Note: the PDK is modified. The flow below ran on ASAP7 with modified .lib files, in which the cells' delays, pin capacitances and power were randomly rescaled. The results are therefore not those of the original ASAP7. The other PDK files (.lef, .gds, wire RC) are unchanged.

<file path="src/rtl/isa_pkg.sv">
// rtl/isa_pkg.sv - ISA field positions, opcode constants and loader state encoding
// Purpose: shared definitions for the instruction-memory loader and the opcode
//          legality checker. The CSUM state exists only when LOADER_CHECKSUM_EN
//          is defined.
// Ports:   none (package).
package isa_pkg;

  // Instruction field positions
  localparam int OPCODE_MSB = 31;
  localparam int OPCODE_LSB = 27;
  localparam int ALUOP_MSB  = 6;
  localparam int ALUOP_LSB  = 2;

  // Supported opcodes
  localparam logic [4:0] OP_RTYPE = 5'b00000;
  localparam logic [4:0] OP_J     = 5'b00001;
  localparam logic [4:0] OP_BNE   = 5'b00010;
  localparam logic [4:0] OP_JAL   = 5'b00011;
  localparam logic [4:0] OP_JR    = 5'b00100;
  localparam logic [4:0] OP_ADDI  = 5'b00101;
  localparam logic [4:0] OP_BLT   = 5'b00110;
  localparam logic [4:0] OP_SW    = 5'b00111;
  localparam logic [4:0] OP_LW    = 5'b01000;
  localparam logic [4:0] OP_SETX  = 5'b10101;
  localparam logic [4:0] OP_BEX   = 5'b10110;

  // Highest ALUop an R-type word may carry
  localparam logic [4:0] ALUOP_MAX = 5'b00111;

  typedef enum logic [2:0] {
    ST_IDLE,
    ST_LEN,
    ST_LOAD,
    ST_WRITE,
    ST_FINISH,
    ST_ERROR
`ifdef LOADER_CHECKSUM_EN
    ,
    ST_CSUM
`endif
  } loader_state_e;

endpackage

</file>
<file path="src/rtl/isa_opcode_legal.sv">
// rtl/isa_opcode_legal.sv - combinational legality check of one instruction word
// Purpose: flags whether a 32-bit word carries a supported opcode (and, for
//          R-type, a supported ALUop).
// Ports:   word_i  - instruction word
//          legal_o - 1 when the word belongs to the supported ISA
import isa_pkg::*;

module isa_opcode_legal (
  input  logic [31:0] word_i,
  output logic        legal_o
);

  logic [4:0] opcode;
  logic [4:0] aluop;
  logic       unused_fields;

  assign opcode = word_i[OPCODE_MSB:OPCODE_LSB];
  assign aluop  = word_i[ALUOP_MSB:ALUOP_LSB];
  // Operand fields play no part in legality
  assign unused_fields = ^{word_i[OPCODE_LSB-1:ALUOP_MSB+1], word_i[ALUOP_LSB-1:0]};

  always_comb begin
    legal_o = 1'b0;
    case (opcode)
      OP_RTYPE: legal_o = (aluop <= ALUOP_MAX);
      OP_J, OP_BNE, OP_JAL, OP_JR, OP_ADDI, OP_BLT,
      OP_SW, OP_LW, OP_SETX, OP_BEX: legal_o = 1'b1;
      default: legal_o = 1'b0;
    endcase
  end

endmodule

</file>
<file path="src/rtl/imem_program_loader.sv">
// rtl/imem_program_loader.sv - byte-stream program loader into instruction memory
// Purpose: takes a length-prefixed little-endian byte stream, assembles 32-bit
//          words, writes them to imem from address 0, classifies each word and
//          holds the CPU in reset while loading. Optional trailing XOR checksum
//          byte enabled by LOADER_CHECKSUM_EN.
// Ports:   clock, reset_n (async, active-low); start pulse;
//          in_valid/in_data/in_ready byte stream;
//          imem_we/imem_addr/imem_data memory write port;
//          hold_cpu, busy, done, err status; illegal_cnt, first_bad_addr.
import isa_pkg::*;

module imem_program_loader #(
  parameter int ADDR_W = 12,
  parameter int CNT_W  = 8
) (
  input  logic              clock,
  input  logic              reset_n,
  input  logic              start,
  input  logic              in_valid,
  input  logic [7:0]        in_data,
  output logic              in_ready,
  output logic              imem_we,
  output logic [ADDR_W-1:0] imem_addr,
  output logic [31:0]       imem_data,
  output logic              hold_cpu,
  output logic              busy,
  output logic              done,
  output logic              err,
  output logic [CNT_W-1:0]  illegal_cnt,
  output logic [ADDR_W-1:0] first_bad_addr
);

  // Counter is one bit wider than the address so it can reach 2^ADDR_W
  localparam int          WC_W     = ADDR_W + 1;
  localparam int unsigned CAPACITY = 32'd1 << ADDR_W;

  loader_state_e     state_q, state_d;
  logic [1:0]        byte_idx_q, byte_idx_d;
  logic [15:0]       n_q, n_d;
  logic [31:0]       word_q, word_d;
  logic [WC_W-1:0]   word_cnt_q, word_cnt_d;
  logic              busy_q, busy_d;
  logic              done_q, done_d;
  logic              err_q, err_d;
  logic [CNT_W-1:0]  illegal_cnt_q, illegal_cnt_d;
  logic [ADDR_W-1:0] first_bad_q, first_bad_d;
  logic [15:0]       len_full;
  logic              word_legal;
`ifdef LOADER_CHECKSUM_EN
  logic [7:0]        csum_q, csum_d;
`endif

  isa_opcode_legal u_legal (
    .word_i  (word_q),
    .legal_o (word_legal)
  );

  assign len_full = {in_data, n_q[7:0]};

  always_comb begin
    state_d       = state_q;
    byte_idx_d    = byte_idx_q;
    n_d           = n_q;
    word_d        = word_q;
    word_cnt_d    = word_cnt_q;
    busy_d        = busy_q;
    done_d        = done_q;
    err_d         = err_q;
    illegal_cnt_d = illegal_cnt_q;
    first_bad_d   = first_bad_q;
    in_ready      = 1'b0;
    imem_we       = 1'b0;
`ifdef LOADER_CHECKSUM_EN
    csum_d        = csum_q;
`endif
    case (state_q)
      ST_IDLE: begin
        if (start) begin
          done_d        = 1'b0;
          err_d         = 1'b0;
          illegal_cnt_d = '0;
          first_bad_d   = '0;
          busy_d        = 1'b1;
          byte_idx_d    = 2'd0;
          word_cnt_d    = '0;
`ifdef LOADER_CHECKSUM_EN
          csum_d        = 8'h00;
`endif
          state_d       = ST_LEN;
        end
      end
      ST_LEN: begin
        in_ready = 1'b1;
        if (in_valid) begin
`ifdef LOADER_CHECKSUM_EN
          csum_d = csum_q ^ in_data;
`endif
          if (byte_idx_q == 2'd0) begin
            n_d[7:0]   = in_data;
            byte_idx_d = 2'd1;
          end else begin
            n_d[15:8]  = in_data;
            byte_idx_d = 2'd0;
            if (len_full == 16'd0) begin
`ifdef LOADER_CHECKSUM_EN
              state_d = ST_CSUM;
`else
              state_d = ST_FINISH;
`endif
            end else if (32'(len_full) > CAPACITY) begin
              state_d = ST_ERROR;
            end else begin
              state_d = ST_LOAD;
            end
          end
        end
      end
      ST_LOAD: begin
        in_ready = 1'b1;
        if (in_valid) begin
`ifdef LOADER_CHECKSUM_EN
          csum_d = csum_q ^ in_data;
`endif
          // Shifting in from the top leaves byte 0 in bits [7:0] after four bytes
          word_d     = {in_data, word_q[31:8]};
          byte_idx_d = byte_idx_q + 2'd1;
          if (byte_idx_q == 2'd3) state_d = ST_WRITE;
        end
      end
      ST_WRITE: begin
        imem_we = 1'b1;
        if (!word_legal) begin
          if (illegal_cnt_q == '0) first_bad_d = word_cnt_q[ADDR_W-1:0];
          if (illegal_cnt_q != '1) illegal_cnt_d = illegal_cnt_q + 1'b1;
        end
        word_cnt_d = word_cnt_q + 1'b1;
        if (32'(word_cnt_d) == 32'(n_q)) begin
`ifdef LOADER_CHECKSUM_EN
          state_d = ST_CSUM;
`else
          state_d = ST_FINISH;
`endif
        end else begin
          state_d = ST_LOAD;
        end
      end
`ifdef LOADER_CHECKSUM_EN
      ST_CSUM: begin
        in_ready = 1'b1;
        if (in_valid) state_d = (csum_q == in_data) ? ST_FINISH : ST_ERROR;
      end
`endif
      ST_FINISH, ST_ERROR: state_d = ST_IDLE;
      default:             state_d = ST_IDLE;
    endcase

    // Status flags change on entry so they are visible during FINISH/ERROR
    if (state_d == ST_FINISH && state_q != ST_FINISH) begin
      done_d = 1'b1;
      busy_d = 1'b0;
    end
    if (state_d == ST_ERROR && state_q != ST_ERROR) begin
      err_d  = 1'b1;
      busy_d = 1'b0;
    end
  end

  always_ff @(posedge clock or negedge reset_n) begin
    if (!reset_n) begin
      state_q       <= ST_IDLE;
      byte_idx_q    <= 2'd0;
      n_q           <= '0;
      word_q        <= '0;
      word_cnt_q    <= '0;
      busy_q        <= 1'b0;
      done_q        <= 1'b0;
      err_q         <= 1'b0;
      illegal_cnt_q <= '0;
      first_bad_q   <= '0;
`ifdef LOADER_CHECKSUM_EN
      csum_q        <= 8'h00;
`endif
    end else begin
      state_q       <= state_d;
      byte_idx_q    <= byte_idx_d;
      n_q           <= n_d;
      word_q        <= word_d;
      word_cnt_q    <= word_cnt_d;
      busy_q        <= busy_d;
      done_q        <= done_d;
      err_q         <= err_d;
      illegal_cnt_q <= illegal_cnt_d;
      first_bad_q   <= first_bad_d;
`ifdef LOADER_CHECKSUM_EN
      csum_q        <= csum_d;
`endif
    end
  end

  assign imem_addr      = word_cnt_q[ADDR_W-1:0];
  assign imem_data      = word_q;
  assign hold_cpu       = busy_q;
  assign busy           = busy_q;
  assign done           = done_q;
  assign err            = err_q;
  assign illegal_cnt    = illegal_cnt_q;
  assign first_bad_addr = first_bad_q;

endmodule

</file>
<file path="config.mk">
export PLATFORM = asap7
export DESIGN_NAME = imem_program_loader
export DESIGN_NICKNAME = d
export VERILOG_FILES = /design/src/rtl/isa_pkg.sv /design/src/rtl/isa_opcode_legal.sv /design/src/rtl/imem_program_loader.sv
export SDC_FILE = /design/constraint.sdc
export NUM_CORES = 1
export LEC_CHECK = 0
export ABC_CLOCK_PERIOD_IN_PS = 910
export BUFFER_PORTS_ARGS = -buffer_cell BUFx2_ASAP7_75t_R
export CAP_MARGIN = 20
export CORE_UTILIZATION = 45
export CORNER = TC
export DETAILED_ROUTE_END_ITERATION = 6
export PLACE_DENSITY = 0.67
export SLEW_MARGIN = 20
export SYNTH_ARGS = -nofsm -noshare
export SYNTH_HDL_FRONTEND = slang
export SYNTH_SLANG_ARGS = --single-unit
export TC_NLDM_LIB_FILES = /design/modified/asap7sc7p5t_AO_RVT_TT_nldm_211120.lib /design/modified/asap7sc7p5t_INVBUF_RVT_TT_nldm_220122.lib /design/modified/asap7sc7p5t_OA_RVT_TT_nldm_211120.lib /design/modified/asap7sc7p5t_SIMPLE_RVT_TT_nldm_211120.lib /design/modified/asap7sc7p5t_SEQ_RVT_TT_nldm_220123.lib
</file>
<file path="constraint.sdc">
# times in ps, capacitances in fF
create_clock -name clock -period 910 [get_ports clock]
set_clock_uncertainty 10 [all_clocks]
set_input_delay 91 -clock clock [delete_from_list [all_inputs] [get_ports clock]]
set_output_delay 91 -clock clock [all_outputs]
set_load 5 [all_outputs]
</file>
<file path="asap7_excerpts/config.mk">
# From asap7/config.mk (excerpt)
# A value set with ?= is a default, which the design's own settings replace.
export DONT_USE_CELLS          = *x1p*_ASAP7* *xp*_ASAP7*
export DONT_USE_CELLS          += SDF* ICG*
export PLACE_DENSITY ?= 0.60
export MIN_ROUTING_LAYER       ?= M2
export MIN_CLK_ROUTING_LAYER   ?= M4
export MAX_ROUTING_LAYER       ?= M7
</file>
<file path="asap7_excerpts/tech.lef">
# From asap7/lef/asap7_tech_1x_201209.lef (excerpt)
LAYER M2
  TYPE ROUTING ;
  DIRECTION HORIZONTAL ;
  WIDTH 0.018 ;
  PITCH 0.045 0.036 ;
END M2
LAYER M3
  TYPE ROUTING ;
  DIRECTION VERTICAL ;
  PITCH 0.036 ;
  WIDTH 0.018 ;
END M3
LAYER M4
  TYPE ROUTING ;
  DIRECTION HORIZONTAL ;
  PITCH 0.048 ;
  WIDTH 0.024 ;
END M4
LAYER M5
  TYPE ROUTING ;
  DIRECTION VERTICAL ;
  PITCH 0.048 ;
  WIDTH 0.024 ;
END M5
LAYER M6
  TYPE ROUTING ;
  DIRECTION HORIZONTAL ;
  PITCH 0.064 ;
  WIDTH 0.032 ;
END M6
LAYER M7
  TYPE ROUTING ;
  DIRECTION VERTICAL ;
  PITCH 0.064 ;
  WIDTH 0.032 ;
  TYPE ROUTING ;
  DIRECTION VERTICAL ;
END M7
# From asap7/lef/asap7sc7p5t_28_R_1x_220121a.lef (excerpt)
SITE asap7sc7p5t
  CLASS CORE ;
  SIZE 0.054 BY 0.270 ;
END asap7sc7p5t
</file>
<file path="asap7_excerpts/setRC.tcl">
# From asap7/setRC.tcl (excerpt)
# kohm/um and fF/um, for estimates until the routed wires are extracted.
set_layer_rc -layer M2 -resistance 4.62311E-02 -capacitance 1.84542E-01
set_layer_rc -layer M3 -resistance 3.63251E-02 -capacitance 1.53955E-01
set_layer_rc -layer M4 -resistance 2.03083E-02 -capacitance 1.89434E-01
set_layer_rc -layer M5 -resistance 1.93005E-02 -capacitance 1.71593E-01
set_layer_rc -layer M6 -resistance 1.18619E-02 -capacitance 1.76146E-01
set_layer_rc -layer M7 -resistance 1.25311E-02 -capacitance 1.47030E-01
set_wire_rc -signal -resistance 3.23151E-02 -capacitance 1.73323E-01
set_wire_rc -clock -resistance 5.13971E-02 -capacitance 1.44549E-01
</file>
<file path="asap7_excerpts/modified/cells.lib">
/* modified .lib (not the original values) */
/* An excerpt, not the whole library; the values are the modified ones that the flow read. It holds,
   for a selection of cell families, the type with the most total area after synthesis of the first
   run. Some cells of the worst setup path after synthesis of the first run are included. Delay
   tables are given for some arcs of that path, cut to the rows and columns near its slews and
   loads. Where several tables fit an arc's edges, the slowest sets its delay; tables that set no
   delay on this path are left out. The other tables are samples, cut to their first index points.
   All files have the units and conditions of the first. Everything else is left out. */
/* /design/modified/asap7sc7p5t_AO_RVT_TT_nldm_211120.lib (modified) */
library (asap7sc7p5t_AO_RVT_TT_nldm_211120) {
  delay_model : table_lookup;
  capacitive_load_unit (1,ff);
  leakage_power_unit : "1pW";
  time_unit : "1ps";
  voltage_unit : "1V";
  input_threshold_pct_fall : 50;
  input_threshold_pct_rise : 50;
  nom_voltage : 0.7;
  output_threshold_pct_fall : 50;
  output_threshold_pct_rise : 50;
  slew_lower_threshold_pct_fall : 10;
  slew_lower_threshold_pct_rise : 10;
  slew_upper_threshold_pct_fall : 90;
  slew_upper_threshold_pct_rise : 90;
  lu_table_template (delay_template_7x7_x1) {
    variable_1 : input_net_transition;
    variable_2 : total_output_net_capacitance;
  }
  cell (AO21x1_ASAP7_75t_R) {
    area : 0.08748;
    leakage_power () {
      value : 184.426;
    }
    pin (Y) {
      direction : output;
      function : "(A1 * A2) + (B)";
      max_capacitance : 46.08;
    }
    pin (A1) {
      direction : input;
      capacitance : 0.589387;
    }
    pin (A2) {
      direction : input;
      capacitance : 0.604221;
    }
    pin (B) {
      direction : input;
      capacitance : 0.604981;
    }
  }
  cell (AO32x1_ASAP7_75t_R) {
    area : 0.11664;
    pin (Y) {
      direction : output;
      function : "(A1 * A2 * A3) + (B1 * B2)";
      max_capacitance : 46.08;
      timing () {
        related_pin : "A2";
        timing_sense : positive_unate;
        timing_type : combinational;
        when : "(A1 * A3 * B1 * !B2)";
        cell_rise (delay_template_7x7_x1) {
          index_1 ("20, 40, 80");
          index_2 ("0.72, 1.44");
          values ( \
            "37.1716, 42.5056", \
            "43.0699, 48.5109", \
            "51.6413, 57.1405" \
          );
        }
      }
    }
    pin (A1) {
      direction : input;
      capacitance : 0.532543;
    }
    pin (A2) {
      direction : input;
      capacitance : 0.441884;
    }
    pin (A3) {
      direction : input;
      capacitance : 0.493247;
    }
    pin (B1) {
      direction : input;
      capacitance : 0.469634;
    }
    pin (B2) {
      direction : input;
      capacitance : 0.425201;
    }
  }
  cell (AOI211x1_ASAP7_75t_R) {
    area : 0.17496;
    pin (Y) {
      direction : output;
      function : "(!A1 * !B * !C) + (!A2 * !B * !C)";
      max_capacitance : 46.08;
      timing () {
        related_pin : "A2";
        timing_sense : negative_unate;
        timing_type : combinational;
        cell_fall (delay_template_7x7_x1) {
          index_1 ("10, 20, 40");
          index_2 ("0.72, 1.44, 2.88");
          values ( \
            "23.2612, 29.2942, 41.1313", \
            "27.6663, 33.7033, 45.6854", \
            "35.762, 43.09, 55.0996" \
          );
        }
      }
    }
    pin (A1) {
      direction : input;
      capacitance : 0.870633;
    }
    pin (A2) {
      direction : input;
      capacitance : 0.959361;
    }
    pin (B) {
      direction : input;
      capacitance : 0.933512;
    }
    pin (C) {
      direction : input;
      capacitance : 1.02204;
    }
  }
}
/* /design/modified/asap7sc7p5t_INVBUF_RVT_TT_nldm_220122.lib (modified) */
library (asap7sc7p5t_INVBUF_RVT_TT_nldm_211120) {
  lu_table_template (delay_template_7x7_x1) {
    variable_1 : input_net_transition;
    variable_2 : total_output_net_capacitance;
  }
  power_lut_template (power_template_7x7_x1) {
    variable_1 : input_transition_time;
    variable_2 : total_output_net_capacitance;
  }
  cell (BUFx2_ASAP7_75t_R) {
    area : 0.0729;
    leakage_power () {
      value : 282.402;
    }
    pin (Y) {
      direction : output;
      function : "A";
      max_capacitance : 92.16;
    }
    pin (A) {
      direction : input;
      capacitance : 0.673192;
    }
  }
  cell (BUFx3_ASAP7_75t_R) {
    area : 0.08748;
    pin (Y) {
      direction : output;
      function : "A";
      max_capacitance : 92.16;
      timing () {
        related_pin : "A";
        timing_sense : positive_unate;
        timing_type : combinational;
        cell_fall (delay_template_7x7_x1) {
          index_1 ("20, 40");
          index_2 ("5.76, 11.52, 23.04");
          values ( \
            "28.2525, 34.8209, 47.6334", \
            "34.7621, 41.5265, 54.2182" \
          );
        }
      }
    }
    pin (A) {
      direction : input;
      capacitance : 0.793283;
    }
  }
  cell (INVx1_ASAP7_75t_R) {
    area : 0.04374;
    leakage_power () {
      value : 48.6009;
    }
    pin (Y) {
      direction : output;
      function : "!A";
      max_capacitance : 46.08;
      timing () {
        related_pin : "A";
        timing_sense : negative_unate;
        timing_type : combinational;
        cell_rise (delay_template_7x7_x1) {
          index_1 ("5, 10");
          index_2 ("0.72, 1.44, 2.88");
          values ( \
            "6.83808, 9.74284, 15.4197", \
            "8.61237, 11.4997, 17.1398" \
          );
        }
      }
      internal_power () {
        related_pin : "A";
        rise_power (power_template_7x7_x1) {
          index_1 ("5, 10, 20");
          index_2 ("0.72, 1.44, 2.88");
          values ( \
            "0.115497, 0.118519, 0.120561", \
            "0.110425, 0.113276, 0.114149", \
            "0.108647, 0.110449, 0.114031" \
          );
        }
      }
    }
    pin (A) {
      direction : input;
      capacitance : 0.836903;
    }
  }
}
/* /design/modified/asap7sc7p5t_OA_RVT_TT_nldm_211120.lib (modified) */
library (asap7sc7p5t_OA_RVT_TT_nldm_211120) {
  lu_table_template (delay_template_7x7_x1) {
    variable_1 : input_net_transition;
    variable_2 : total_output_net_capacitance;
  }
  power_lut_template (power_template_7x7_x1) {
    variable_1 : input_transition_time;
    variable_2 : total_output_net_capacitance;
  }
  cell (OA21x2_ASAP7_75t_R) {
    area : 0.10206;
    leakage_power () {
      value : 295.185;
    }
    pin (Y) {
      direction : output;
      function : "(A1 * B) + (A2 * B)";
      max_capacitance : 92.16;
      internal_power () {
        related_pin : "B";
        when : "(!A1 * A2)";
        rise_power (power_template_7x7_x1) {
          index_1 ("5, 10");
          index_2 ("1.44, 2.88");
          values ( \
            "0.139022, 0.14574", \
            "0.136058, 0.142574" \
          );
        }
      }
    }
    pin (A1) {
      direction : input;
      capacitance : 0.765464;
    }
    pin (A2) {
      direction : input;
      capacitance : 0.80715;
    }
    pin (B) {
      direction : input;
      capacitance : 0.790263;
    }
  }
  cell (OAI21x1_ASAP7_75t_R) {
    area : 0.11664;
    pin (Y) {
      direction : output;
      function : "(!A1 * !A2) + (!B)";
      max_capacitance : 46.08;
      timing () {
        related_pin : "A2";
        timing_sense : negative_unate;
        timing_type : combinational;
        cell_rise (delay_template_7x7_x1) {
          index_1 ("20, 40, 80");
          index_2 ("1.44, 2.88, 5.76");
          values ( \
            "27.5339, 36.5698, 54.4803", \
            "34.259, 44.6533, 63.0317", \
            "43.7605, 56.8371, 78.5672" \
          );
        }
      }
    }
    pin (A1) {
      direction : input;
      capacitance : 1.53511;
    }
    pin (A2) {
      direction : input;
      capacitance : 1.31445;
    }
    pin (B) {
      direction : input;
      capacitance : 1.72595;
    }
  }
}
/* /design/modified/asap7sc7p5t_SIMPLE_RVT_TT_nldm_211120.lib (modified) */
library (asap7sc7p5t_SIMPLE_RVT_TT_nldm_211120) {
  lu_table_template (delay_template_7x7_x1) {
    variable_1 : input_net_transition;
    variable_2 : total_output_net_capacitance;
  }
  cell (AND3x1_ASAP7_75t_R) {
    area : 0.08748;
    leakage_power () {
      value : 165.246;
    }
    pin (Y) {
      direction : output;
      function : "(A * B * C)";
      max_capacitance : 46.08;
      timing () {
        related_pin : "A";
        timing_sense : positive_unate;
        timing_type : combinational;
        cell_rise (delay_template_7x7_x1) {
          index_1 ("5, 10, 20");
          index_2 ("0.72, 1.44");
          values ( \
            "22.5603, 26.4562", \
            "23.895, 27.8396", \
            "26.8471, 30.6782" \
          );
        }
      }
    }
    pin (A) {
      direction : input;
      capacitance : 0.613345;
    }
    pin (B) {
      direction : input;
      capacitance : 0.575136;
    }
    pin (C) {
      direction : input;
      capacitance : 0.574382;
    }
  }
  cell (NAND2x1_ASAP7_75t_R) {
    area : 0.08748;
    leakage_power () {
      value : 145.977;
    }
    pin (Y) {
      direction : output;
      function : "(!A) + (!B)";
      max_capacitance : 46.08;
      timing () {
        related_pin : "A";
        timing_sense : negative_unate;
        timing_type : combinational;
        cell_rise (delay_template_7x7_x1) {
          index_1 ("5, 10");
          index_2 ("0.72, 1.44, 2.88");
          values ( \
            "15.3581, 19.7451, 28.3017", \
            "17.8969, 22.4279, 30.956" \
          );
        }
      }
    }
    pin (A) {
      direction : input;
      capacitance : 1.51498;
    }
    pin (B) {
      direction : input;
      capacitance : 1.51521;
    }
  }
  cell (NOR2x1_ASAP7_75t_R) {
    area : 0.08748;
    leakage_power () {
      value : 106.682;
    }
    pin (Y) {
      direction : output;
      function : "(!A * !B)";
      max_capacitance : 46.08;
      timing () {
        related_pin : "A";
        timing_sense : negative_unate;
        timing_type : combinational;
        cell_rise (delay_template_7x7_x1) {
          index_1 ("5, 10, 20");
          index_2 ("0.72, 1.44");
          values ( \
            "13.1046, 17.066", \
            "15.2276, 19.2204", \
            "18.5984, 23.0413" \
          );
        }
      }
    }
    pin (A) {
      direction : input;
      capacitance : 1.16158;
    }
    pin (B) {
      direction : input;
      capacitance : 1.17993;
    }
  }
  cell (OR3x1_ASAP7_75t_R) {
    area : 0.08748;
    leakage_power () {
      value : 157.071;
    }
    pin (Y) {
      direction : output;
      function : "(A) + (B) + (C)";
      max_capacitance : 46.08;
    }
    pin (A) {
      direction : input;
      capacitance : 0.834028;
    }
    pin (B) {
      direction : input;
      capacitance : 0.779817;
    }
    pin (C) {
      direction : input;
      capacitance : 0.780221;
    }
  }
  cell (OR5x1_ASAP7_75t_R) {
    area : 0.11664;
    pin (Y) {
      direction : output;
      function : "(A) + (B) + (C) + (D) + (E)";
      max_capacitance : 46.08;
      timing () {
        related_pin : "B";
        timing_sense : positive_unate;
        timing_type : combinational;
        cell_fall (delay_template_7x7_x1) {
          index_1 ("40, 80, 160");
          index_2 ("0.72, 1.44");
          values ( \
            "81.8343, 89.5026", \
            "95.0505, 103.052", \
            "114.742, 123.041" \
          );
        }
      }
    }
    pin (A) {
      direction : input;
      capacitance : 0.728492;
    }
    pin (B) {
      direction : input;
      capacitance : 0.66223;
    }
    pin (C) {
      direction : input;
      capacitance : 0.659888;
    }
    pin (D) {
      direction : input;
      capacitance : 0.660777;
    }
    pin (E) {
      direction : input;
      capacitance : 0.713381;
    }
  }
  cell (TIEHIx1_ASAP7_75t_R) {
    area : 0.04374;
    leakage_power () {
      value : 1.78874;
    }
    pin (H) {
      direction : output;
      function : "1";
    }
  }
  cell (XNOR2x2_ASAP7_75t_R) {
    area : 0.16038;
    leakage_power () {
      value : 328.786;
    }
    pin (Y) {
      direction : output;
      function : "(A * B) + (!A * !B)";
      max_capacitance : 92.16;
      timing () {
        related_pin : "B";
        timing_sense : negative_unate;
        timing_type : combinational;
        when : "!A";
        cell_rise (delay_template_7x7_x1) {
          index_1 ("20, 40, 80");
          index_2 ("1.44, 2.88");
          values ( \
            "53.6644, 59.0849", \
            "61.7772, 67.1928", \
            "72.99, 78.4177" \
          );
        }
      }
    }
    pin (A) {
      direction : input;
      capacitance : 1.05047;
    }
    pin (B) {
      direction : input;
      capacitance : 1.01558;
    }
  }
}
/* /design/modified/asap7sc7p5t_SEQ_RVT_TT_nldm_220123.lib (modified) */
library (asap7sc7p5t_SEQ_RVT_TT_nldm_220123) {
  lu_table_template (delay_template_7x7) {
    variable_1 : input_net_transition;
    variable_2 : total_output_net_capacitance;
  }
  power_lut_template (passive_power_template_7x1) {
    variable_1 : input_transition_time;
  }
  cell (DFFASRHQNx1_ASAP7_75t_R) {
    area : 0.37908;
    leakage_power () {
      value : 294.326;
    }
    pin (QN) {
      direction : output;
      function : "IQN";
      max_capacitance : 46.08;
      timing () {
        related_pin : "CLK";
        timing_sense : non_unate;
        timing_type : rising_edge;
        cell_fall (delay_template_7x7) {
          index_1 ("5, 10");
          index_2 ("1.44, 2.88, 5.76, 11.52");
          values ( \
            "95.3381, 110.234, 132.258, 167.706", \
            "98.167, 113.07, 135.094, 170.55" \
          );
        }
      }
    }
    pin (CLK) {
      direction : input;
      capacitance : 0.717493;
      internal_power () {
        when : "(!D * !RESETN * !SETN * !QN)";
        rise_power (passive_power_template_7x1) {
          index_1 ("5, 10, 20");
          values ( \
            "0.19225, 0.190158, 0.186644" \
          );
        }
      }
    }
    pin (D) {
      direction : input;
      capacitance : 0.870602;
    }
    pin (RESETN) {
      direction : input;
      capacitance : 1.14667;
    }
    pin (SETN) {
      direction : input;
      capacitance : 1.67315;
    }
    ff (IQN,IQNN) {
      clear : "!SETN";
      clocked_on : "CLK";
      next_state : "!D";
      preset : "!RESETN";
    }
  }
}
</file>
(results with the modified .lib)
* Word level (Yosys, flattened, before mapping)
Cells that the tools add are included.
** Storage, ports and cells
- Register bits after elaboration :: 89
- Input port bits :: 12
- Output and inout bits :: 70
** Cells by class
- $add $sub $neg :: 3
- Magnitude comparators :: 2
- Eq/ne operators :: 26
- Muxes and demuxes :: 35
- Bitwise logic cells :: 1
- Reduce and logical (&&, ||, !) cells :: 27
** Operator list (count)
- 12-bit two-way mux :: 3
- 13-bit one-hot mux with 2 select lines :: 1
- 3-bit two-way mux :: 8
- 8-bit two-way mux :: 3
- 12-bit one-hot mux with 2 select lines :: 1
- 5-bit by 3-bit equality test with 1-bit output, second input constant :: 4
- 13-bit by 16-bit equality test with 1-bit output :: 1
- 16-bit by 13-bit greater-than comparator with 1-bit output, second input constant :: 1
- 16-bit zero test :: 1
- 8-bit one-hot mux with 2 select lines :: 1
- 13-bit by 1-bit adder with 13-bit output, second input constant :: 1
- 13-bit two-way mux :: 1
- 2-bit != test, second input constant :: 6
- 3-bit one-hot mux with 4 select lines :: 1
- 4-bit AND reduction :: 3
- 1-bit two-way mux :: 11
- 5-bit by 2-bit equality test with 1-bit output, second input constant :: 2
- 5-bit equality test, second input constant :: 2
- 2-bit AND reduction :: 5
- 2-bit nonzero test :: 5
- 10-bit OR reduction :: 1
- 3-bit nonzero test :: 3
- 8-bit by 1-bit adder with 8-bit output, second input constant :: 1
- 8-bit zero test :: 1
- 20 further kinds :: 27

* Longest topological paths before layout
Gate-level depths: netlist of the first run.
- Depth after elaboration :: 10
- Mapped depth :: 9

* Modules after synthesis
From an unflattened synthesis of the first run, not the netlist that was laid out.
** Second synthesis, totals
- Cells, all modules :: 506
- Area total of the unflattened synthesis :: 69.809 µm²
** By module, submodules not included
- imem_program_loader :: instances 1, cells an instance 497, area each 68.963 µm², sequential area each 33.738 µm²
- isa_opcode_legal :: instances 1, cells an instance 9, area each 0.846 µm², sequential area each 0.000 µm²

* Worst setup path before layout of the first run
No wires, ideal clock.
- Path kind :: flip-flop to flip-flop
- Start :: register word_cnt_q[2]
- End :: register done_q (netlist: done)
- Library setup time :: 45.1 ps
- Arrival :: 643.4 ps
- Setup slack :: 211.5 ps
- Stages on the path, launching flop included :: 9
- Buffers on the path :: 1
- Clock period less this slack :: 698.5 ps
- Path through :: DFFASRHQNx1 -> OR5x1 -> BUFx3 -> OR5x1 -> XNOR2x2 -> AOI211x1 -> OR5x1 -> OAI21x1 -> AO32x1
** Between the ends
- Cells in the longest elaborated chain, start to end :: 8
- Elaborated cells between the ends (all ways) :: 10
- Classes of those cells :: add/sub: 1; eq/ne: 2; mux: 3; reduce/logical: 4
** Ends and longest elaborated chain
- start: declaration :: line imem_program_loader.sv:41 : logic [WC_W-1:0] word_cnt_q, word_cnt_d;
- start signal: assignment :: line imem_program_loader.sv:188 : word_cnt_q <= word_cnt_d;
- 13-bit by 1-bit adder with 13-bit output * :: line imem_program_loader.sv:136 : word_cnt_d = word_cnt_q + 1'b1;
- 13-bit by 16-bit equality test with 1-bit output * :: line imem_program_loader.sv:137 : if (32'(word_cnt_d) == 32'(n_q)) begin
- 3-bit two-way mux * :: line imem_program_loader.sv:137
- 3-bit one-hot mux with 4 select lines * :: line imem_program_loader.sv:76 : case (state_q)
- net state_d[2] :: line imem_program_loader.sv:37 : loader_state_e state_q, state_d;
- 3-bit equality test * :: line imem_program_loader.sv:158 : if (state_d == ST_FINISH && state_q != ST_FINISH) begin
- 1-bit logical AND * :: line imem_program_loader.sv:158
- 2-bit nonzero test (no source line)
- 2-bit AND reduction (no source line)
- end signal: assignment :: line imem_program_loader.sv:190 : done_q <= done_d;
- end: declaration :: line imem_program_loader.sv:43 : logic done_q, done_d;
Mark *: on every way through the listed nets, which the timed path passes. The rest lies on a longest branch.
A chain may end at the register's enable or synchronous reset.

* Worst setup path after layout of the first run
Same ends and word-level chain as after synthesis.

* Use of the excerpt's cells after synthesis of the first run
** Instances and area
- DFFASRHQNx1 :: count 89, total area 33.738 µm²
- OA21x2 :: count 41, total area 4.184 µm²
- INVx1 :: count 86, total area 3.762 µm²
- AO21x1 :: count 41, total area 3.587 µm²
- NAND2x1 :: count 37, total area 3.237 µm²
- OAI21x1 :: count 26, total area 3.033 µm²
- XNOR2x2 :: count 15, total area 2.406 µm²
- BUFx2 :: count 32, total area 2.333 µm²
- OR3x1 :: count 22, total area 1.925 µm²
- AND3x1 :: count 20, total area 1.750 µm²
- NOR2x1 :: count 15, total area 1.312 µm²
- OR5x1 :: count 6, total area 0.700 µm²
- BUFx3 :: count 3, total area 0.262 µm²
- AOI211x1 :: count 1, total area 0.175 µm²
- AO32x1 :: count 1, total area 0.117 µm²
- TIEHIx1 :: count 1, total area 0.044 µm²
- types not in the excerpt (16) :: count 57, total area 6.926 µm²
- all cells :: count 493, total area 69.488 µm²

* Slew, load and delay along the worst setup path after synthesis of the first run
No wires, ideal clock.
** Start of the path
- Path kind :: flip-flop to flip-flop
- Clock arrival at the launching flip-flop :: 0.0 ps
** Arc by arc
- DFFASRHQNx1 :: arc CLK -> QN, edges rise -> fall, input transition 0.0 ps, load 5.55 fF, cell delay 127.8 ps
- OR5x1 :: arc B -> Y, edges fall -> fall, input transition 90.4 ps, load 0.79 fF, cell delay 98.4 ps
- BUFx3 :: arc A -> Y, edges fall -> fall, input transition 31.0 ps, load 7.95 fF, cell delay 34.4 ps
- OR5x1 :: arc D -> Y, edges fall -> fall, input transition 22.8 ps, load 3.38 fF, cell delay 106.4 ps
- XNOR2x2 :: arc B -> Y, edges fall -> rise, input transition 61.5 ps, load 0.94 fF, cell delay 65.9 ps
- AOI211x1 :: arc A2 -> Y, edges rise -> fall, input transition 19.3 ps, load 0.73 fF, cell delay 27.4 ps
- OR5x1 :: arc A -> Y, edges fall -> fall, input transition 33.2 ps, load 2.03 fF, cell delay 86.6 ps
- OAI21x1 :: arc A2 -> Y, edges fall -> rise, input transition 44.0 ps, load 3.13 fF, cell delay 47.5 ps
- AO32x1 :: arc A2 -> Y, edges rise -> rise, input transition 62.3 ps, load 0.87 fF, cell delay 49.0 ps
** End of the path
- Arrival :: 643.4 ps
- Required time :: 854.9 ps
- Setup slack :: 211.5 ps

(results with the modified .lib)
==> results of run 1 <==
state kept, by name (all words and copies together), names as in the netlist, 2 cells and up:
signal,flops
word_cnt_q,13
illegal_cnt,8
first_bad_addr,12
n_q,16
state_q,3
imem_data,32
byte_idx_q,2
metrics by stage:
step | setup slack (ps) | instance area, um^2
4_1_cts | 119.4 | 81.31
2_1_floorplan | 211.5 | 73.34
6_report | 113.5 | 81.39
3_3_place_gp | 132.0 | 79.65
3_5_place_dp | 121.3 | 79.65
5_1_grt | 92.00 | 81.39
final cells by class:
cell class              instances  area, um^2
well taps                      90       2.624
flip-flops and latches         89       33.74
clock inverters                 4      0.3499
inverters                      86       3.762
multi-input cells             280       29.09
clock buffers                  12       1.312
fillers                       797       68.86
repair buffers                 89       6.619
tie cells                      89       3.893
cells in the final DEF, fill, tap and decap left out, types with 4 or more instances in the layout:
| cell | count |
|---|---|
| DFFASRHQNx1 | 89 |
| TIEHIx1 | 89 |
| INVx1 | 86 |
| BUFx2 | 81 |
| AO21x1 | 41 |
| OA21x2 | 41 |
| NAND2x1 | 37 |
| OAI21x1 | 26 |
| OR3x1 | 22 |
| AND3x1 | 20 |
| NOR2x1 | 15 |
| XNOR2x2 | 15 |
| AND4x1 | 11 |
| BUFx4 | 11 |
| XOR2x2 | 9 |
| AND2x2 | 8 |
| BUFx3 | 7 |
| OR5x1 | 6 |
| OR4x1 | 6 |
| AOI21x1 | 5 |
| OA211x2 | 4 |
worst register-to-register path: cells and delay by family (launching register included):
kind	cells	stage delay, ps
XOR/XNOR	1	70
AO/OA/AOI/OAI	3	142
flip-flops	1	150
AND/OR/NAND/NOR	3	396
power by group through the flow:
stage          logic, mW  registers (mW)  clock network, mW
6_report           0.257           0.148             0.0825
5_1_grt            0.267           0.151             0.0866
4_1_cts            0.258           0.149             0.0834
3_5_place_dp       0.257           0.151                  0
3_3_place_gp       0.255           0.150                  0
2_1_floorplan      0.209           0.146                  0
final timing paths:
check	to	slack [ps]
min in group clock	n_q[8]	31
worst min register to register	first_bad_addr[11]	92
worst min-delay path	imem_data[7]	15
worst max register to register	done	114
max in group asynchronous	first_bad_addr[8]	689
worst max-delay path	done	114
cells by family after synthesis:
group	share of synthesized area
compound gates	0.1842
xor+xnor	0.06043
buf+inv	0.09526
flops	0.4855
other cells	0.0006295
simple gates	0.1739
layer usage:
metal,vias to the layer above,share of wire,track usage
M1,1805,-,-
M2,2609,0.37,0.1749
M3,279,0.50,0.1595
M4,71,0.083,0.01905
M5,0,0.045,0.03497
M6,0,0,0
M7,-,0,0
==> flow_metrics.tcl, run 1 <==
set metrics [dict create \
    status "finished clean" \
    wl_m2_um 494 \
    netlist_area_um2 69.49 \
    drive_gt1_frac 0.2866 \
    critical_path_class "flip-flop to flip-flop" \
    cp-start-kind "flip-flop" \
    ant_nets 0 \
    routed_via_density 6.447 \
    dp_hpwl_um 998.7 \
    synthDominantCellAreaShare 0.4855 \
    wl_m4_um 110 \
    p_seq_frac 0.304 \
    final_nets 656 \
    startpoint "word_cnt_q[2]" \
    pwr-share-comb 0.526 \
    m3_length_um 666 \
    tightest_slew_ps 187.8 \
    clk_latency_ps 73 \
    cts_inserted_buffers 9 \
    finalSetupTns_ps 0 \
    drtIter0Drc 110 \
    cp.depth 7 \
    grt_max_degree 47 \
    fin_hold_ws_ps 15.33 \
    netlist-cell-type-count 32 \
    cts_hold_repair.buffers 0 \
    cts_tree "built" \
    coreArea_um2 150.2 \
    power_uw 487.5 \
    die_x_um 14.43 \
    cp.required_ps 944 \
    clk_pin_slew_ps 35 \
    fin_util 0.5417 \
    avgSynthCellArea_um2 0.1409 \
    max-cap-violations 0 \
    grt_pass1_wl_mm 2.142 \
    rr_startpoint "word_cnt_q[2]" \
    synth_seq_area_share 0.4855 \
    wl_per_cell_um 1.801 \
    synthCells 493 \
    grt_pass1_vias 4438 \
    reg2regPathDepth 7 \
    cts_root_buf "BUFx4" \
    place_inst 722 \
    drc 0 \
    crit_family "simple AND/OR/NAND/NOR gates" \
    max_freq_mhz 1256 \
    p_leak_nw 85.74 \
    gp_congestion 0.5673 \
    setup_viol 0 \
    yosysTopAreaCell "DFFASRHQNx1" \
    dieArea_um2 208.1 \
    max_stage_delay_ps 162 \
    critPathMaxFanout 9 \
    synth_area_leaders "DFFASRHQNx1 49%, OA21x2 6.0%, INVx1 5.4%" \
    synth_seq_cells 89 \
    vdd_drop_max_uv 1432 \
    cp_common_cell "OR5x1" \
    clock-sinks 89 \
    placementRows 45 \
    die_y_um 14.43 \
    cts_resized 0 \
    switchingPower_uw 262.8 \
    num_antenna_cells 0 \
    synth_most_common_cell "DFFASRHQNx1" \
    htree_num_levels 3 \
    finalCritPeriodShare 0.8753 \
    ys_async_sr_fraction 1.000 \
    worstPathCellList "OR5x1 -> OR5x1 -> XNOR2x2 -> AOI211x1 -> OR5x1 -> OAI21x1 -> AO32x1" \
    area_delta_synth_final_pct 17.12 \
    instances_no_fill 739 \
    ys_top_cells_by_count "89 x DFFASRHQNx1, 86 x INVx1, 41 x AO21x1, 41 x OA21x2, 37 x NAND2x1" \
    cp-end-kind "flip-flop" \
    boundaryPins 82 \
    swShare 0.5391 \
    grtUsageTotal 0.07920 \
    relSlewSlack 0.4131 \
    vias 4764 \
    worstHoldPathType "input pin to asynchronous set/reset pin" \
    finalHoldViolations 0 \
    cts_setup_buffers 0 \
    p_int_uw 224.6 \
    rsz0062_at_grt "false" \
    ys.flop_type "DFFASRHQNx1" \
    totalWireLength_mm 1.331 \
    cp_data_arrival_time_ps 830 \
    yosys_warnings 1 \
    maxSlewViolCount 0 \
    clk_path_buf_depth 2 \
    portBuffers 81 \
    firstDrtPassIters 3 \
    cp.buffers_inverters 0 \
    period_minus_slack_ps 796.5 \
    grt_overflow_total 0 \
    cellPowerDensity_nw_per_um2 5990 \
    cp_slowest_cell "OR5x1" \
    clockPowerShare 0.169 \
    initial_core_util 0.4625 \
]
(Power assumes the default switching activity.)
==> run 2: changes to the inputs <==
--- a/config.mk
+++ b/config.mk
@@ -8,10 +8,10 @@
 export ABC_CLOCK_PERIOD_IN_PS = 910
 export BUFFER_PORTS_ARGS = -buffer_cell BUFx2_ASAP7_75t_R
 export CAP_MARGIN = 20
-export CORE_UTILIZATION = 45
+export CORE_UTILIZATION = 40
 export CORNER = TC
 export DETAILED_ROUTE_END_ITERATION = 6
-export PLACE_DENSITY = 0.67
+export SKIP_LAST_GASP = 1
 export SLEW_MARGIN = 20
 export SYNTH_ARGS = -nofsm -noshare
 export SYNTH_HDL_FRONTEND = slang
==> constraint.sdc (replaced) <==
# times in ps, capacitances in fF
create_clock -name clock -period 910 [get_ports clock]
set_clock_uncertainty 10 [all_clocks]
set_input_delay 136.5 -clock clock [delete_from_list [all_inputs] [get_ports clock]]
set_output_delay 136.5 -clock clock [all_outputs]
set_load 5 [all_outputs]
(results with the modified .lib)
==> flow_metrics.tcl, run 2 (synthesis results as in run 1) <==
set metrics [dict create \
    critical_path_class "flip-flop to flip-flop" \
    clockPowerShare 0.181 \
    cts_root_buf "BUFx4" \
    htree_num_levels 3 \
    p_int_uw 227.9 \
    gp_congestion 0.5478 \
    totalWireLength_mm 1.364 \
    vias 4733 \
    wl_m2_um 516 \
    portBuffers 81 \
    m3_length_um 677 \
    wl_m4_um 117 \
    wl_per_cell_um 1.833 \
    dp_hpwl_mm 1.021 \
    routed_via_density 6.362 \
    max-cap-violations 0 \
    cp.buffers_inverters 0 \
    die_x_um 15.18 \
    finalCritPeriodShare 0.8726 \
    drc 0 \
    mostFrequentLayoutCells "89 x DFFASRHQNx1, 89 x TIEHIx1, 86 x INVx1" \
    firstDrtPassIters 3 \
    instances_no_fill 744 \
    cts_hold_repair.buffers 0 \
    finalHoldViolations 0 \
    critPathMaxFanout 9 \
    cts_resized 0 \
    fin_hold_ws_ps 57.02 \
    final_nets 655 \
    area_delta_synth_final_pct 17.56 \
    setup_viol 0 \
    vdd_drop_max_uv 1369 \
    cp-end-kind "flip-flop" \
    clk_path_buf_depth 2 \
    grt_pass1_wl_mm 2.200 \
    rsz0062_at_grt "false" \
    cp_common_cell "OR5x1" \
    cp_slowest_cell "OR5x1" \
    grtUsageTotal 0.07429 \
    worstPathCellList "OR5x1 -> OR5x1 -> XNOR2x2 -> AOI211x1 -> OR5x1 -> OAI21x1 -> AO32x1" \
    coreArea_um2 170.1 \
    swShare 0.5373 \
    dieArea_um2 230.4 \
    cp_data_arrival_time_ps 829 \
    boundaryPins 82 \
    pwr-share-comb 0.519 \
    drtIter0Drc 131 \
    clock-sinks 89 \
    cellPowerDensity_nw_per_um2 6030 \
    filler_cell_count 937 \
    die_y_um 15.18 \
    finalSetupTns_ps 0 \
    max_freq_mhz 1259 \
    largest_reg_flops 32 \
    num_antenna_cells 0 \
    grt_pass1_vias 4413 \
    worstHoldPathType "input pin to asynchronous set/reset pin" \
    cts_tree "built" \
    clk_pin_slew_ps 36 \
    switchingPower_uw 264.7 \
    max_stage_delay_ps 162 \
    clk_latency_ps 74 \
    placementRows 48 \
    place_inst 728 \
    crit_family "simple AND/OR/NAND/NOR gates" \
    cp.required_ps 945 \
    grt_overflow_total 0 \
    ant_nets 0 \
    drive_gt1_frac 0.2855 \
    p_leak_nw 86.15 \
    cts_inserted_buffers 9 \
    maxSlewViolCount 0 \
    cp-start-kind "flip-flop" \
    grt_max_degree 57 \
    status "finished clean" \
    power_uw 492.6 \
    cts_setup_buffers 0 \
    p_seq_frac 0.300 \
    period_minus_slack_ps 794.0 \
    tightest_slew_ps 206.1 \
    relSlewSlack 0.3559 \
    initial_core_util 0.4086 \
]
==> run 2: cell types whose count changed in the layout (fill, tap and decap cells not counted) <==
cell     before  now
BUFx6f        2    1
INVx3         2    1
INVx5         2    4
BUFx16f       0    1
BUFx4        11   10
BUFx2        81   80
==> run 2: final cells by class <==
type                    count  area, um^2  area share
flip-flops and latches     89       33.74      0.4130
clock inverters             5      0.4811    0.005890
multi-input cells         280       29.09      0.3561
inverters                  86       3.762     0.04605
clock buffers              11       1.385     0.01696
tie cells                  89       3.893     0.04765
repair buffers             88       6.546     0.08014
well taps                  96       2.799     0.03427
==> run 2: power by group through the flow <==
| stage | logic, mW | clock network [mW] | registers, mW |
|---|---|---|---|
| after floorplan | 0.209 | 0 | 0.146 |
| after global placement | 0.255 | 0 | 0.150 |
| after detailed placement | 0.257 | 0 | 0.151 |
| after CTS | 0.258 | 0.0903 | 0.148 |
| after global routing | 0.267 | 0.0944 | 0.151 |
| final | 0.256 | 0.0889 | 0.148 |
==> run 2: final timing paths <==
path	slack (ps)	cells past startpoint	endpoint	start
max	116	7	done	word_cnt_q[2]
min in group clock	76	2	n_q[11]	in_data[3]
max reg2reg	116	7	done	word_cnt_q[2]
max in group asynchronous	669	2	imem_data[10]	reset_n
min reg2reg	92	1	first_bad_addr[7]	first_bad_addr[7]
min	57	1	imem_data[1]	reset_n
==> run 2: metal layers <==
metal / up-vias / track usage / share of wire
M7: - / 0 / 0
M6: 0 / 0 / 0
M5: 0 / 0.02621 / 0.038
M4: 61 / 0.02450 / 0.086
M3: 239 / 0.1487 / 0.50
M2: 2631 / 0.1640 / 0.38
M1: 1802 / - / -
==> run 2: worst register-to-register path, delay by kind of cell (launching register included) <==
kind	cells	stage delay [ps]
xor gates and xnor gates	1	69
DFF	1	150
and+or+nand+nor	3	394
AOI/OAI and AO/OA	3	143
==> run 2: through the flow <==
step | worst slack [ps] | utilization | cell area (um^2)
floorplan | 211.5 | - | 73.34
global placement | 130.0 | 0.4694 | 79.83
detailed placement | 124.4 | 0.4694 | 79.83
CTS | 120.0 | 0.4804 | 81.69
global route | 93.58 | 0.4804 | 81.69
finish | 116.0 | 0.4804 | 81.69
==> run 3: changes to the inputs <==
--- a/config.mk
+++ b/config.mk
@@ -5,12 +5,14 @@
 export SDC_FILE = /design/constraint.sdc
 export NUM_CORES = 1
 export LEC_CHECK = 0
-export ABC_CLOCK_PERIOD_IN_PS = 910
+export ABC_CLOCK_PERIOD_IN_PS = 730
 export BUFFER_PORTS_ARGS = -buffer_cell BUFx2_ASAP7_75t_R
 export CAP_MARGIN = 20
 export CORE_UTILIZATION = 40
 export CORNER = TC
 export DETAILED_ROUTE_END_ITERATION = 6
+export PLACE_DENSITY = 0.73
+export RECOVER_POWER = 100
 export SKIP_LAST_GASP = 1
 export SLEW_MARGIN = 20
 export SYNTH_ARGS = -nofsm -noshare
==> constraint.sdc (replaced) <==
# times in ps, capacitances in fF
create_clock -name clock -period 730 [get_ports clock]
set_clock_uncertainty 10 [all_clocks]
set_input_delay 109.5 -clock clock [delete_from_list [all_inputs] [get_ports clock]]
set_output_delay 109.5 -clock clock [all_outputs]
set_load 5 [all_outputs]
(results with the modified .lib)
==> flow_metrics.tcl, run 3 (synthesis results as in run 1) <==
set metrics [dict create \
    wl_per_cell_um 1.810 \
    cp_data_arrival_time_ps 727 \
    crit_family "simple AND/OR/NAND/NOR gates" \
    grt_overflow_total 0 \
    critical_path_class "flip-flop to flip-flop" \
    cp.buffers_inverters 0 \
    clk_latency_ps 72 \
    p_leak_nw 88.86 \
    die_y_um 15.18 \
    finalCritPeriodShare 0.9533 \
    place_inst 737 \
    cts_tree "built" \
    vias 4823 \
    finalHoldViolations 0 \
    maxSlewViolCount 63 \
    max_freq_mhz 1437 \
    instances_no_fill 754 \
    finalSetupTns_ps 0 \
    cts_inserted_buffers 9 \
    tightest_slew_ps 403.6 \
    cp-end-kind "flip-flop" \
    largest_reg_flops 32 \
    max-cap-violations 0 \
    portBuffers 81 \
    area_delta_synth_final_pct 18.46 \
    setup_viol 0 \
    final_nets 666 \
    min_path_cells 2 \
    relSlewSlack -0.2613 \
    die_x_um 15.18 \
    multi_input_area_um2 29.09 \
    rsz0062_at_grt "false" \
    cts_resized 0 \
    worstHoldPathType "input pin to flip-flop" \
    totalWireLength_mm 1.365 \
    grt_pass1_wl_mm 2.191 \
    gp_congestion 0.5637 \
    cp_common_cell "OR5x1" \
    status "finished, violations left" \
    grtUsageTotal 0.07372 \
    critPathMaxFanout 4 \
    worstPathCellList "OR5x1 -> OR5x1 -> XNOR2x2 -> AOI211x1 -> OR5x1 -> OAI21x1 -> AO32x1" \
    r2r_end "done" \
    dieArea_um2 230.4 \
    num_antenna_cells 0 \
    seq_area_um2 33.74 \
    dp_hpwl_mm 1.039 \
    cp_slowest_cell "OR5x1" \
    reg2regPathDepth 7 \
    ff2ff_setup_slack_ps 34 \
    placementRows 48 \
    firstDrtPassIters 3 \
    cp.required_ps 761 \
    htree_num_levels 3 \
    initial_core_util 0.4086 \
    failed_checks "slew limit" \
    grt_max_degree 63 \
    mostFrequentLayoutCells "96 x BUFx2, 89 x DFFASRHQNx1, 89 x TIEHIx1" \
    final_common_cell "BUFx2" \
    boundaryPins 82 \
    grt_pass1_vias 4437 \
    max_stage_delay_ps 122 \
    routed_via_density 6.397 \
    vdd_drop_max_uv 1700 \
    min_from "in_data[1]" \
    drive_gt1_frac 0.2964 \
    cts_hold_repair.buffers 0 \
    rr_startpoint "word_cnt_q[0]" \
    drtIter0Drc 102 \
    cts_root_buf "BUFx4" \
    coreArea_um2 170.1 \
    period_minus_slack_ps 695.9 \
    cp-start-kind "flip-flop" \
    whs_endpoint "n_q[1]" \
    clk_path_buf_depth 2 \
    power_uw 612.4 \
    cellPowerDensity_nw_per_um2 7439 \
    drc 0 \
    clk_pin_slew_ps 33 \
    filler_cell_count 869 \
    ant_nets 0 \
    clock-sinks 89 \
    cts_setup_buffers 0 \
]
## run 3: cell count changes in the layout (fill, tap and decap cells not counted)
cell | before | now
BUFx2 | 80 | 96
BUFx3 | 7 | 3
BUFx6f | 1 | 2
INVx3 | 1 | 2
INVx5 | 4 | 0
## run 3: per-layer routing
layer,routed length (um),track usage
M7,0,0
M6,0,0
M5,49,0.02388
M4,131,0.02294
M3,693,0.1503
M2,491,0.1627
## run 3: how the worst max path moves through the flow
stage / endpoint / start / slack, ps / cells after the start
after floorplan: done / word_cnt_q[2] / 32 / 8
final: done / word_cnt_q[0] / 34 / 7
after global routing: done / word_cnt_q[0] / 16 / 8
after global placement: done / word_cnt_q[4] / 47 / 7
after CTS: done / word_cnt_q[0] / 37 / 7
after detailed placement: done / word_cnt_q[0] / 41 / 7
## run 3: through the flow
| stage | hold WS (ps) | cell area, um^2 | utilization | setup WS, ps |
|---|---|---|---|---|
| 6_report | 54.01 | 82.32 | 0.4841 | 34.12 |
| 5_1_grt | 48.21 | 82.32 | 0.4841 | 16.27 |
| 4_1_cts | 36.20 | 82.45 | 0.4848 | 37.33 |
| 3_5_place_dp | 96.11 | 80.67 | 0.4744 | 40.84 |
| 3_3_place_gp | 94.97 | 80.67 | 0.4744 | 47.03 |
| 2_1_floorplan | 64.79 | 73.34 | - | 31.52 |
## run 3: worst reg2reg max path: cells and delay by family, from the launching register on
kind             cells  stage delay, ps
AND/OR/NAND/NOR      3             334
AO/OA/AOI/OAI        3             141
flip-flops           1             111
XOR/XNOR             1              70
## run 3: power breakdown
group	internal, mW	switching (mW)	total [mW]
logic	0.114	0.208	0.322
registers	0.133	0.0517	0.185
clock network	0.0407	0.0654	0.106
total	0.288	0.325	0.612
## run 3: cell type report
cell class | instances | area share
Sequential cell | 89 | 0.4098
Multi-Input combinational cell | 280 | 0.3533
Tap cell | 96 | 0.03401
Tie cell | 89 | 0.04729
Inverter | 86 | 0.04570
Timing Repair Buffer | 99 | 0.08820
Clock buffer | 13 | 0.01984
Clock inverter | 2 | 0.001771
